<file path="src/rtl/ksa4_pipe_adder.sv">
// ksa4_pipe_adder: 4-bit Kogge-Stone adder, 4-stage pipeline; optional valid tracking via KSA4_VALID_EN
module ksa4_pipe_adder (
  input  logic GCLK_Pad,
  input  logic RSTN_Pad,
  input  logic a0_Pad,
  input  logic a1_Pad,
  input  logic a2_Pad,
  input  logic a3_Pad,
  input  logic b0_Pad,
  input  logic b1_Pad,
  input  logic b2_Pad,
  input  logic b3_Pad,
  input  logic cin_Pad,
`ifdef KSA4_VALID_EN
  input  logic in_valid_Pad,
  output logic out_valid_Pad,
`endif
  output logic sum0_Pad,
  output logic sum1_Pad,
  output logic sum2_Pad,
  output logic sum3_Pad,
  output logic cout_Pad
);
  logic [3:0] a, b;
  logic [3:0] s1_p_d, s1_p_q, s1_g_d, s1_g_q;
  logic       s1_c_d, s1_c_q;
  logic [3:0] s2_p_d, s2_p_q;
  logic [3:0] s2_g_d, s2_g_q;
  logic [1:0] s2_pp_d, s2_pp_q;
  logic       s2_c_d, s2_c_q;
  logic [3:0] s3_p_d, s3_p_q, s3_g_d, s3_g_q;
  logic       s3_c_d, s3_c_q;
  logic [3:0] sum_d, sum_q;
  logic       cout_d, cout_q;
  logic       upd;
  assign a = {a3_Pad, a2_Pad, a1_Pad, a0_Pad};
  assign b = {b3_Pad, b2_Pad, b1_Pad, b0_Pad};
`ifdef KSA4_VALID_EN
  logic [3:0] v_d, v_q;
  assign v_d = {v_q[2:0], in_valid_Pad};
  assign upd = v_q[2];
  assign out_valid_Pad = v_q[3];
`else
  assign upd = 1'b1;
`endif
  // Pipeline next-state: generate/propagate, two prefix levels, then sum formation
  always_comb begin
    s1_p_d  = a ^ b;
    s1_g_d  = {a[3:1] & b[3:1], (a[0] & b[0]) | ((a[0] ^ b[0]) & cin_Pad)};
    s1_c_d  = cin_Pad;
    s2_g_d  = {s1_g_q[3] | (s1_p_q[3] & s1_g_q[2]),
               s1_g_q[2] | (s1_p_q[2] & s1_g_q[1]),
               s1_g_q[1] | (s1_p_q[1] & s1_g_q[0]),
               s1_g_q[0]};
    s2_pp_d = {s1_p_q[3] & s1_p_q[2], s1_p_q[2] & s1_p_q[1]};
    s2_p_d  = s1_p_q;
    s2_c_d  = s1_c_q;
    s3_g_d  = {s2_g_q[3] | (s2_pp_q[1] & s2_g_q[1]),
               s2_g_q[2] | (s2_pp_q[0] & s2_g_q[0]),
               s2_g_q[1],
               s2_g_q[0]};
    s3_p_d  = s2_p_q;
    s3_c_d  = s2_c_q;
    sum_d   = upd ? s3_p_q ^ {s3_g_q[2:0], s3_c_q} : sum_q;
    cout_d  = upd ? s3_g_q[3] : cout_q;
  end
  // Pipeline registers with synchronous active-low clear
  always_ff @(posedge GCLK_Pad) begin
    if (!RSTN_Pad) begin
      s1_p_q <= '0; s1_g_q <= '0; s1_c_q <= 1'b0;
      s2_p_q <= '0; s2_g_q <= '0; s2_pp_q <= '0; s2_c_q <= 1'b0;
      s3_p_q <= '0; s3_g_q <= '0; s3_c_q <= 1'b0;
      sum_q  <= '0; cout_q <= 1'b0;
    end else begin
      s1_p_q <= s1_p_d; s1_g_q <= s1_g_d; s1_c_q <= s1_c_d;
      s2_p_q <= s2_p_d; s2_g_q <= s2_g_d; s2_pp_q <= s2_pp_d; s2_c_q <= s2_c_d;
      s3_p_q <= s3_p_d; s3_g_q <= s3_g_d; s3_c_q <= s3_c_d;
      sum_q  <= sum_d; cout_q <= cout_d;
    end
  end
`ifdef KSA4_VALID_EN
  // Valid shift register aligned with the data stages
  always_ff @(posedge GCLK_Pad) begin
    if (!RSTN_Pad) v_q <= '0;
    else v_q <= v_d;
  end
`endif
  assign {sum3_Pad, sum2_Pad, sum1_Pad, sum0_Pad} = sum_q;
  assign cout_Pad = cout_q;
endmodule

</file>
<file path="config.mk">
export PLATFORM = asap7
export DESIGN_NAME = ksa4_pipe_adder
export DESIGN_NICKNAME = d
export VERILOG_FILES = /design/src/rtl/ksa4_pipe_adder.sv
export SDC_FILE = /design/constraint.sdc
export NUM_CORES = 1
export LEC_CHECK = 0
export BUFFER_PORTS_ARGS = -buffer_cell BUFx2_ASAP7_75t_R
export CAP_MARGIN = 5
export CORE_MARGIN = 2
export CORE_UTILIZATION = 45
export CORNER = TC
export DETAILED_ROUTE_END_ITERATION = 8
export HOLD_SLACK_MARGIN = 10.0
export PLACE_DENSITY = 0.73
export SYNTH_ARGS = -nofsm -noshare
export SYNTH_HDL_FRONTEND = slang
export SYNTH_SLANG_ARGS = --single-unit
</file>
<file path="constraint.sdc">
# times in ps, capacitances in fF
create_clock -name GCLK_Pad -period 140 [get_ports GCLK_Pad]
set_clock_uncertainty 15 [all_clocks]
set_input_delay 0 -clock GCLK_Pad [delete_from_list [all_inputs] [get_ports GCLK_Pad]]
set_output_delay 0 -clock GCLK_Pad [all_outputs]
set_load 1 [all_outputs]
</file>
<file path="asap7_excerpts/config.mk">
# From asap7/config.mk (excerpt)
# A value set with ?= is a default, which the design's own settings replace.
export DONT_USE_CELLS          = *x1p*_ASAP7* *xp*_ASAP7*
export DONT_USE_CELLS          += SDF* ICG*
export IO_PLACER_H             ?= M4
export IO_PLACER_V             ?= M5
export PLACE_DENSITY ?= 0.60
export MIN_ROUTING_LAYER       ?= M2
export MIN_CLK_ROUTING_LAYER   ?= M4
export MAX_ROUTING_LAYER       ?= M7
</file>
<file path="asap7_excerpts/tech.lef">
# From asap7/lef/asap7_tech_1x_201209.lef (excerpt)
LAYER M1
  TYPE ROUTING ;
  DIRECTION VERTICAL ;
  PITCH 0.036 ;
  WIDTH 0.018 ;
END M1
LAYER M2
  TYPE ROUTING ;
  DIRECTION HORIZONTAL ;
  WIDTH 0.018 ;
  PITCH 0.045 0.036 ;
END M2
LAYER M3
  TYPE ROUTING ;
  DIRECTION VERTICAL ;
  PITCH 0.036 ;
  WIDTH 0.018 ;
END M3
LAYER M4
  TYPE ROUTING ;
  DIRECTION HORIZONTAL ;
  PITCH 0.048 ;
  WIDTH 0.024 ;
END M4
LAYER M5
  TYPE ROUTING ;
  DIRECTION VERTICAL ;
  PITCH 0.048 ;
  WIDTH 0.024 ;
END M5
LAYER M6
  TYPE ROUTING ;
  DIRECTION HORIZONTAL ;
  PITCH 0.064 ;
  WIDTH 0.032 ;
END M6
LAYER M7
  TYPE ROUTING ;
  DIRECTION VERTICAL ;
  PITCH 0.064 ;
  WIDTH 0.032 ;
  TYPE ROUTING ;
  DIRECTION VERTICAL ;
END M7
# From asap7/lef/asap7sc7p5t_28_R_1x_220121a.lef (excerpt)
SITE asap7sc7p5t
  CLASS CORE ;
  SIZE 0.054 BY 0.270 ;
END asap7sc7p5t
</file>
<file path="asap7_excerpts/setRC.tcl">
# From asap7/setRC.tcl (excerpt)
# kohm/um and fF/um, for estimates until the routed wires are extracted.
set_layer_rc -layer M2 -resistance 4.62311E-02 -capacitance 1.84542E-01
set_layer_rc -layer M3 -resistance 3.63251E-02 -capacitance 1.53955E-01
set_layer_rc -layer M4 -resistance 2.03083E-02 -capacitance 1.89434E-01
set_layer_rc -layer M5 -resistance 1.93005E-02 -capacitance 1.71593E-01
set_layer_rc -layer M6 -resistance 1.18619E-02 -capacitance 1.76146E-01
set_layer_rc -layer M7 -resistance 1.25311E-02 -capacitance 1.47030E-01
set_wire_rc -signal -resistance 3.23151E-02 -capacitance 1.73323E-01
set_wire_rc -clock -resistance 5.13971E-02 -capacitance 1.44549E-01
</file>
<file path="asap7_excerpts/cells.lib">
/* Parts of the Liberty data used for synthesis and timing (excerpt, values as in the source).
   Cells: for some kinds of gate, the type with the most total area after synthesis (run 1). Some
   cells of the worst setup path after synthesis (run 1) are included. Delay tables are given for
   some arcs of that path. Of an arc's conditions, only those that set its delay on the path are
   kept. Further tables are examples, with their first few index points only. All files have the
   units and conditions of the first. Everything else is left out. */
/* asap7/lib/NLDM/asap7sc7p5t_INVBUF_RVT_TT_nldm_220122.lib.gz */
library (asap7sc7p5t_INVBUF_RVT_TT_nldm_211120) {
  delay_model : table_lookup;
  capacitive_load_unit (1,ff);
  leakage_power_unit : "1pW";
  time_unit : "1ps";
  voltage_unit : "1V";
  nom_temperature : 25;
  nom_voltage : 0.7;
  operating_conditions (PVT_0P7V_25C) {
    process : 1;
    temperature : 25;
    voltage : 0.7;
  }
  cell (INVx1_ASAP7_75t_R) {
    area : 0.04374;
    leakage_power () {
      value : 51.1588;
    }
    pin (Y) {
      direction : output;
      function : "!A";
    }
    pin (A) {
      direction : input;
      capacitance : 0.619928;
    }
  }
}
/* asap7/lib/NLDM/asap7sc7p5t_SEQ_RVT_TT_nldm_220123.lib */
library (asap7sc7p5t_SEQ_RVT_TT_nldm_220123) {
  lu_table_template (delay_template_7x7) {
    variable_1 : input_net_transition;
    variable_2 : total_output_net_capacitance;
  }
  power_lut_template (passive_power_template_7x1) {
    variable_1 : input_transition_time;
  }
  cell (DFFHQNx1_ASAP7_75t_R) {
    area : 0.2916;
    leakage_power () {
      value : 229.737;
    }
    pin (QN) {
      direction : output;
      function : "IQN";
      timing () {
        related_pin : "CLK";
        timing_sense : non_unate;
        timing_type : rising_edge;
        cell_fall (delay_template_7x7) {
          index_1 ("5, 10, 20, 40, 80, 160, 320");
          index_2 ("0.72, 1.44, 2.88, 5.76, 11.52, 23.04, 46.08");
          values ( \
            "45.3965, 50.6291, 58.9449, 71.3712, 92.0028, 130.155, 205.035", \
            "47.1353, 52.3665, 60.6831, 73.1098, 93.7363, 131.906, 206.78", \
            "50.4067, 55.6394, 63.9543, 76.3841, 97.0178, 135.181, 210.049", \
            "56.0443, 61.2689, 69.5821, 82.014, 102.663, 140.816, 215.688", \
            "63.7522, 69.0054, 77.3232, 89.7627, 110.403, 148.556, 223.446", \
            "74.2208, 79.4393, 87.7537, 100.194, 120.85, 159.017, 233.905", \
            "88.24, 93.4425, 101.744, 114.199, 134.848, 173.039, 247.907" \
          );
        }
      }
    }
    pin (CLK) {
      direction : input;
      capacitance : 0.474736;
      internal_power () {
        when : "(!D * !QN)";
        fall_power (passive_power_template_7x1) {
          index_1 ("5, 10");
          values ( \
            "0.573837, 0.570405" \
          );
        }
      }
    }
    pin (D) {
      direction : input;
      capacitance : 0.558822;
    }
    ff (IQN,IQNN) {
      clocked_on : "CLK";
      next_state : "!D";
    }
  }
}
/* asap7/lib/NLDM/asap7sc7p5t_SIMPLE_RVT_TT_nldm_211120.lib.gz */
library (asap7sc7p5t_SIMPLE_RVT_TT_nldm_211120) {
  lu_table_template (delay_template_7x7_x1) {
    variable_1 : input_net_transition;
    variable_2 : total_output_net_capacitance;
  }
  power_lut_template (power_template_7x7_x1) {
    variable_1 : input_transition_time;
    variable_2 : total_output_net_capacitance;
  }
  cell (AND2x2_ASAP7_75t_R) {
    area : 0.08748;
    leakage_power () {
      value : 149.786;
    }
    pin (Y) {
      direction : output;
      function : "(A * B)";
      timing () {
        related_pin : "B";
        timing_sense : positive_unate;
        timing_type : combinational;
        cell_rise (delay_template_7x7_x1) {
          index_1 ("5, 10, 20, 40, 80, 160, 320");
          index_2 ("1.44, 2.88, 5.76, 11.52, 23.04, 46.08, 92.16");
          values ( \
            "19.3874, 22.9997, 29.2926, 41.028, 63.9819, 109.645, 200.823", \
            "21.042, 24.6474, 30.9179, 42.684, 65.5665, 111.298, 202.421", \
            "24.0901, 27.6689, 33.958, 45.7099, 68.6626, 114.338, 205.529", \
            "29.1856, 32.8519, 39.2134, 50.9233, 73.883, 119.549, 210.757", \
            "35.9253, 39.6315, 46.0417, 57.8838, 80.9535, 126.654, 217.862", \
            "44.7857, 48.6958, 55.1477, 66.9493, 90.0904, 136.087, 227.247", \
            "55.5272, 59.9823, 66.7524, 78.5316, 101.355, 147.208, 238.648" \
          );
        }
      }
      internal_power () {
        related_pin : "B";
        rise_power (power_template_7x7_x1) {
          index_1 ("5, 10");
          index_2 ("1.44, 2.88");
          values ( \
            "0.175097, 0.183024", \
            "0.171715, 0.179555" \
          );
        }
      }
    }
    pin (A) {
      direction : input;
      capacitance : 0.483326;
    }
    pin (B) {
      direction : input;
      capacitance : 0.526322;
    }
  }
  cell (XOR2x2_ASAP7_75t_R) {
    area : 0.16038;
    leakage_power () {
      value : 239.295;
    }
    pin (Y) {
      direction : output;
      function : "(A * !B) + (!A * B)";
      timing () {
        related_pin : "B";
        timing_sense : negative_unate;
        timing_type : combinational;
        when : "A";
        cell_rise (delay_template_7x7_x1) {
          index_1 ("5, 10, 20, 40, 80, 160, 320");
          index_2 ("1.44, 2.88, 5.76, 11.52, 23.04, 46.08, 92.16");
          values ( \
            "32.5345, 36.3248, 42.84, 54.7157, 77.7193, 123.356, 214.509", \
            "34.2749, 38.0655, 44.5554, 56.4433, 79.4343, 125.095, 216.234", \
            "37.7394, 41.5295, 48.0387, 59.902, 82.9035, 128.555, 219.702", \
            "43.6157, 47.4716, 53.9766, 65.8144, 88.7999, 134.452, 225.6", \
            "52.0016, 55.7896, 62.2897, 74.1808, 97.1982, 142.854, 233.986", \
            "63.9462, 67.7605, 74.2719, 86.1931, 109.219, 154.952, 246.014", \
            "81.2097, 85.0174, 91.5746, 103.507, 126.559, 172.199, 263.328" \
          );
        }
      }
    }
    pin (A) {
      direction : input;
      capacitance : 0.920837;
    }
    pin (B) {
      direction : input;
      capacitance : 0.972031;
    }
  }
}
</file>
The excerpt's cells in the synthesized netlist (run 1)
{ "synth_cell_usage": {"columns": ["cell_type", "count", "area_um2"], "rows": [
  ["DFFHQNx1", 34, 9.914],
  ["AND2x2", 29, 2.537],
  ["XOR2x2", 8, 1.283],
  ["INVx1", 19, 0.831],
  ["types not in the excerpt (6)", 14, 1.487],
  ["total", 104, 16.053]
]} }

Cell delays on the worst setup path before layout (run 1)
OpenSTA, ideal clock, no wires.
{ "synth_path_start": {"path_kind": "flip-flop to flip-flop", "launch_clk_at_ps": 0.0} }
{ "synth_arcs": {"columns": ["cell_type", "arc", "edges", "in_slew_ps", "load_fF", "arc_delay_ps"], "rows": [
  ["DFFHQNx1", "CLK to QN", "rise to fall", 0.0, 0.96, 45.4],
  ["XOR2x2", "B to Y", "fall to rise", 20.8, 0.53, 35.6],
  ["AND2x2", "B to Y", "rise to rise", 8.9, 0.56, 18.5]
]} }
{ "synth_path_end": {"t_arrival_ps": 99.5, "t_required_ps": 108.2, "setup_slack_ps": 8.7} }

==> run metrics, run 1 <==
power density over cell area=24500 nW/um^2; Antenna diodes=0; routed wl M3=slightly below 100 um; DIE WIDTH=between 9 and 10 um; placed instance area=around 18 sq um; Clock Latency Late Sink=50 ps; crit path DAT=130 ps; failing checks=setup timing; Period Utilization, post-route=104%; first-pass GRT wire length=about 360 um; final slew viol count=0; DRC errors left=0; Tmin final=about 150 ps; Synth cell types=10; root buf cell=BUFx2; Setup crit start kind=flip-flop; FF+latch count, synth=34; core area=33.4 sq um; gr ovfl total=0; DR pass1 iterations=2; Syn Nets=approximately 120; Slew HR=89.4%; Layout area overhead=38.1%; H-tree Lvls=2; Post-CTS Setup Bufs=0; M4 Routed Length=~27 um; Starting Density=about half; CTS sink cnt=34; Synth Warn #=1; port bufs=15; most common cell after layout, fill and taps aside=BUFx2; via/cell ratio=4.44; Setup WS pre-CTS=4.39 ps; Reg area=between 9 and 10 sq um; nets=178; Synth Cell Area=16.1 sq um; final non-filler cell area=between 20 and 25 sq um; hold depth=6; Hold WS=between 15 and 20 ps; CP Capture Type=output pin; Placed Instances=160; RSZ-0062 raised after global routing=true; number of global-route vias before repair=985; Final GP Congestion=between 0.4 and 0.5; syn_area_per_cell=around 0.15 sq um; Num CTS Buffers=5; Total GRT Usage=under 10%; run status=finished with violations; Tightest Pin Transition=~34 ps; Setup TNS=-23.9 ps; most frequent cells in the layout=BUFx2, DFFHQNx1, AND2x2, INVx1, XOR2x2; largest net degree at the start of global routing=19; drt wl/cell=approximately 0.94 um; Worst Setup Path Type=flip-flop to output pin; fraction of the yosys area taken by sequential cells=61.8%; final design utilization=about 66%; Fill cells=about 160; max-cap violations=0; Design Power=542 uW; Leak=about 20 nW; Max IR drop VDD=~0.014 V; R2R cell count=2; chip height=roughly 10 um; I/O Pins=16; type of the worst min-delay path=input port to flip-flop; share of cells above drive strength 1=63.1%; via count=approximately 930; wl on M2=approximately 67 um; final setup margin=-5.43 ps; Final Hold Viols=0; final wirelength=197 um; Setup Viol. Count Final=5; DR iter-0 viols=24; CTS max path bufs=2; antenna viol nets, final=0; Clock transition at path regs=between 30 and 40 ps; die area=approximately 100 sq um; Core Rows=21; Finished Layout Cells=210; area occupied by multi-input gates=4.99 sq um; Post-Syn Instances=104; CP Max Fanout=1; post-detail-place hpwl=between 100 and 150 um; f_max=between 6000 and 7000 MHz; Required @ worst endpoint=about 130 ps; CTS tree=built
-- routing by layer --
metal  vias up  share of wire [%]  track usage [%]
M7           -                  0                0
M6           0                  0                0
M5           0                2.0             1.37
M4           5                 14             2.77
M3          30                 50             5.87
M2         472                 34             4.52
M1         426                  -                -
-- critical path, cell delays in order, from the launching register on --
cell	delay, ps
DFFHQNx1	54
INVx1	9
BUFx3	18
-- layout make-up --
cell class,count,area share [%]
Sequential cell,34,44.7
Multi-Input combinational cell,48,22.5
Timing Repair Buffer,59,20.1
Tap cell,42,5.52
Inverter,19,3.75
Clock buffer,8,3.42
-- synth_stat cells --
library cell	n	area, sq um
AND2x2	29	2.54
AND3x1	4	0.350
AND3x2	1	0.102
BUFx3	2	0.175
BUFx6f	1	0.146
DFFHQNx1	34	9.91
INVx1	19	0.831
MAJx2	1	0.131
OAI21x1	5	0.583
XOR2x2	8	1.28
-- path summary, 6_finish.rpt --
| path | from | to | slack, ps |
|---|---|---|---|
| setup / recovery | sum_q[1]$_SDFF_PN0_ | sum1_Pad | -5 |
| hold / removal | b1_Pad | s1_g_q[1]$_SDFF_PN0_ | 17 |
| hold reg to reg | s2_p_q[2]$_SDFF_PN0_ | s3_p_q[2]$_SDFF_PN0_ | 41 |
| setup reg to reg | s3_g_q[1]$_SDFF_PN0_ | sum_q[2]$_SDFF_PN0_ | 4 |
-- what timing repair did --
item,in CTS,in global routing
hold buffers,42,0
endpoints found under the hold margin,34,0
gates resized for setup,5,0
setup endpoints to repair,5,6
pin swaps,0,1
-- report_power, final --
group / internal [mW] / leakage [nW] / switching (mW)
logic: 0.0422 / 11.4 / 0.0207
registers: 0.299 / 7.59 / 0.00566
clock network: 0.0859 / 0.853 / 0.0885
total: 0.428 / 19.8 / 0.115
-- flip-flops by register name (all words and copies together) (netlist names) --
signal and count:
s3_p_q 4, s1_p_q 4, s3_g_q 4, s2_p_q 4, s2_c_q 1, sum_q 4
s2_g_q 4, s1_c_q 1, s3_c_q 1, s1_g_q 4, s2_pp_q 2, cout_Pad 1
-- cell families (layout without fill, tap and decap cells) --
kind of cell | count (synthesis) | in the layout | share of synthesized area, %
XOR/XNOR | 8 | 8 | 7.99
flip-flops | 34 | 34 | 61.8
adder cells (fa/ha/maj) | 1 | 1 | 0.817
AO/OA/AOI/OAI | 5 | 5 | 3.63
buffers and inverters | 22 | 86 | 7.18
AND/OR/NAND/NOR | 34 | 34 | 18.6
Power figures use the tool's default switching activity.
==> run 2: changes to the inputs <==
--- a/config.mk
+++ b/config.mk
@@ -5,8 +5,8 @@
 export SDC_FILE = /design/constraint.sdc
 export NUM_CORES = 1
 export LEC_CHECK = 0
-export BUFFER_PORTS_ARGS = -buffer_cell BUFx2_ASAP7_75t_R
-export CAP_MARGIN = 5
+export ABC_AREA = 1
+export BUFFER_PORTS_ARGS = -buffer_cell BUFx4_ASAP7_75t_R
 export CORE_MARGIN = 2
 export CORE_UTILIZATION = 45
 export CORNER = TC
==> run 2 against run 1 <==
The flow still finishes with violations (setup timing). Cell area is 8.1% higher. Clock power fell by 18%. Area after synthesis is 9.3% higher. Synthesized cell count is 4.8% lower. Hold slack improved by 1.7 ps. Maximum frequency is 2.9% lower. Clock-buffer cell count shrank 1. Sequential share of layout area fell by 3.3 points. Worst setup slack got worse by 4.3 ps. First-iteration DRC count fell by 13%. Highest routed layer unchanged.
==> run metrics, run 2 <==
run status=finished with violations (unchanged); failing checks=setup timing (unchanged); Clock Latency Late Sink=51 ps (was 50 ps); final design utilization=65.6% (was 66.4%); synth cell count leaders=DFFHQNx1, NOR2x1, INVx1, NOR2x2, AND2x2 (was DFFHQNx1, AND2x2, INVx1); Layout area overhead=36.7% (was 38.1%); Tightest Pin Transition=59.8 ps (was 34.0 ps); Setup WS pre-CTS=6.88 ps (was 4.39 ps); Main synth FF type=DFFHQNx1 (unchanged); most common cell after layout, fill and taps aside=BUFx2 (unchanged); CP Capture Type=output pin (unchanged); post-detail-place hpwl=141 um (was 127 um); crit path DAT=135 ps (was 130 ps); Post-CTS Setup Bufs=0 (unchanged); Tmin final=150 ps (was 145 ps); asr flop ratio synth=0% (unchanged); FF+latch count, synth=34 (unchanged); routed wl M3=118 um (was 98 um); RSZ-0062 raised after global routing=true (unchanged); final non-filler cell area=24.0 sq um (was 22.2 sq um); Num CTS Buffers=5 (unchanged); via/cell ratio=4.59 (was 4.44); Worst Setup Path Type=flip-flop to output pin (unchanged); Placed Instances=159 (was 160); Setup TNS=-41.7 ps (was -23.9 ps); Sw Share=24.8% (was 21.2%); max-cap violations=0 (unchanged); final setup margin=-9.77 ps (was -5.43 ps); most frequent cells in the layout=BUFx2, DFFHQNx1, NOR2x1, BUFx4 (was BUFx2, DFFHQNx1, AND2x2, INVx1, XOR2x2); die area=105 sq um (was 99.4 sq um); Total GRT Usage=3.23% (was 2.94%); DR iter-0 viols=21 (was 24); Setup Viol. Count Final=5 (unchanged); H-tree Lvls=2 (unchanged); chip height=10.2 um (was 9.97 um); M4 Routed Length=27 um (unchanged); Internal=390 uW (was 428 uW); CP Max Fanout=1 (unchanged); first-pass GRT wire length=406 um (was 364 um); Leak=19.9 nW (was 19.8 nW); Synth Cell Area=17.5 sq um (was 16.1 sq um); CTS max path bufs=2 (unchanged); power density over cell area=21600 nW/um^2 (was 24500 nW/um^2); Antenna diodes=0 (unchanged); CP peak stage delay=54 ps (about the same); Finished Layout Cells=210 (unchanged); core area=36.6 sq um (was 33.4 sq um); CTS sink cnt=34 (unchanged); Gate power share=13.5% (was 11.6%); final wirelength=223 um (was 197 um); area leader, netlist=DFFHQNx1 (unchanged); Reg power frac=58.8% (was 56.2%); fraction of the yosys area taken by sequential cells=56.5% (was 61.8%); Max IR drop VDD=0.00601 V (was 0.0144 V); final slew viol count=0 (unchanged); Slew HR=81.3% (was 89.4%); CP max stage cell=DFFHQNx1 (unchanged); count leader, synth=DFFHQNx1 (unchanged); antenna viol nets, final=0 (unchanged); syn_area_per_cell=0.177 sq um (was 0.154 sq um); type of the worst min-delay path=input port to flip-flop (unchanged); Synth top area share=56.5% (was 61.8%); port bufs=15 (unchanged); Post-Syn Instances=99 (was 104); Period Utilization, post-route=107% (was 104%); Final GP Congestion=0.482 (was 0.477); I/O Pins=16 (unchanged); Design Power=519 uW (was 542 uW); placed instance area=20.1 sq um (was 18.3 sq um); Starting Density=48.0% (was 48.1%); largest net degree at the start of global routing=11 (was 19); CTS tree=built (unchanged); Synth cell types=15 (was 10); root buf cell=BUFx2 (unchanged); wl on M2=70 um (was 67 um); Final Hold Viols=0 (unchanged); via count=964 (was 933); worst path bufs/invs=2 (unchanged); nets=176 (was 178); Psw=129 uW (was 115 uW); Fill cells=154 (was 163); DIE WIDTH=10.2 um (was 9.97 um); Clk network pwr share=27.7% (was 32.2%); Setup crit start kind=flip-flop (unchanged); share of cells above drive strength 1=58.4% (was 63.1%); number of global-route vias before repair=1020 (was 985); R2R Setup Slk=8 ps (was 4 ps); drt wl/cell=1.06 um (was 0.938 um); Clock transition at path regs=30 ps (about the same); Core Rows=22 (was 21); Required @ worst endpoint=125 ps (about the same); gr ovfl total=0 (unchanged); Hold WS=18.4 ps (was 16.7 ps); Top Family by Delay on Critical Path=flip-flops (unchanged); DR pass1 iterations=2 (unchanged); DRC errors left=0 (unchanged); Synth area leaders=DFFHQNx1, NOR2x1, NOR2x2, NOR3x2, AOI21x1 (was DFFHQNx1, AND2x2, XOR2x2, INVx1, OAI21x1); critical path cell sequence=INVx1 -> BUFx4f (was INVx1 -> BUFx3); Synth Warn #=1 (unchanged); f_max=6680 MHz (was 6880 MHz); Syn Nets=110 (was 115)
## run 2: worst min-delay path: stages
cell and delay, ps:
BUFx2 15, BUFx4 24, BUFx2 23, INVx4 10, BUFx6f 19, NOR2x2 8
## run 2: power by group through the flow
stage / clock network (mW) / logic, mW / registers, mW
CTS: 0.146 / 0.0689 / 0.305
global route: 0.155 / 0.0739 / 0.306
floorplan: 0 / 0.0344 / 0.317
finish: 0.143 / 0.0702 / 0.305
global placement: 0 / 0.0476 / 0.317
detailed placement: 0 / 0.0486 / 0.317
## run 2: timing repair
item / CTS / global route
endpoints found under the hold margin: 34 / 1
hold buffers: 42 / 1
setup endpoints to repair: 5 / 8
pin swaps: 0 / 0
cloned: 0 / 0
gates resized for setup: 5 / 1
## run 2: worst paths after layout
path,cells after the start,endpoint,start
max reg2reg,2,s2_pp_q[0]$_SDFF_PN0_,s1_p_q[1]$_SDFF_PN0_
min,6,s3_p_q[3]$_SDFF_PN0_,RSTN_Pad
min reg2reg,1,s3_p_q[0]$_SDFF_PN0_,s2_p_q[0]$_SDFF_PN0_
max,2,sum1_Pad,sum_q[1]$_SDFF_PN0_
## run 2: per-layer routing
metal  global-route usage (%)  share of wire [%]  up-vias
M1                          -                  -      433
M2                       4.69                 31      496
M3                       6.68                 53       27
M4                       3.02                 12        8
M5                       1.47                2.7        0
M6                          0                  0        0
M7                          0                  0        -
## run 2: cell type report
class                      instances  area, sq um  share of cell area, %
timing repair buffer              62         5.23                   21.8
clock inverter                     1       0.0729                  0.304
multi-input combinational         53         6.52                   27.2
sequential                        34         9.91                   41.4
clock buffer                       7        0.510                   2.13
inverter                           9        0.437                   1.82
tap                               44         1.28                   5.35
## run 2: kinds of logic after synthesis
logic type	after synthesis	share of synthesized area (%)
flip-flops	34	56.5
AND/OR/NAND/NOR	39	28.2
buffers and inverters	12	6.32
AO/OA/AOI/OAI	14	8.98
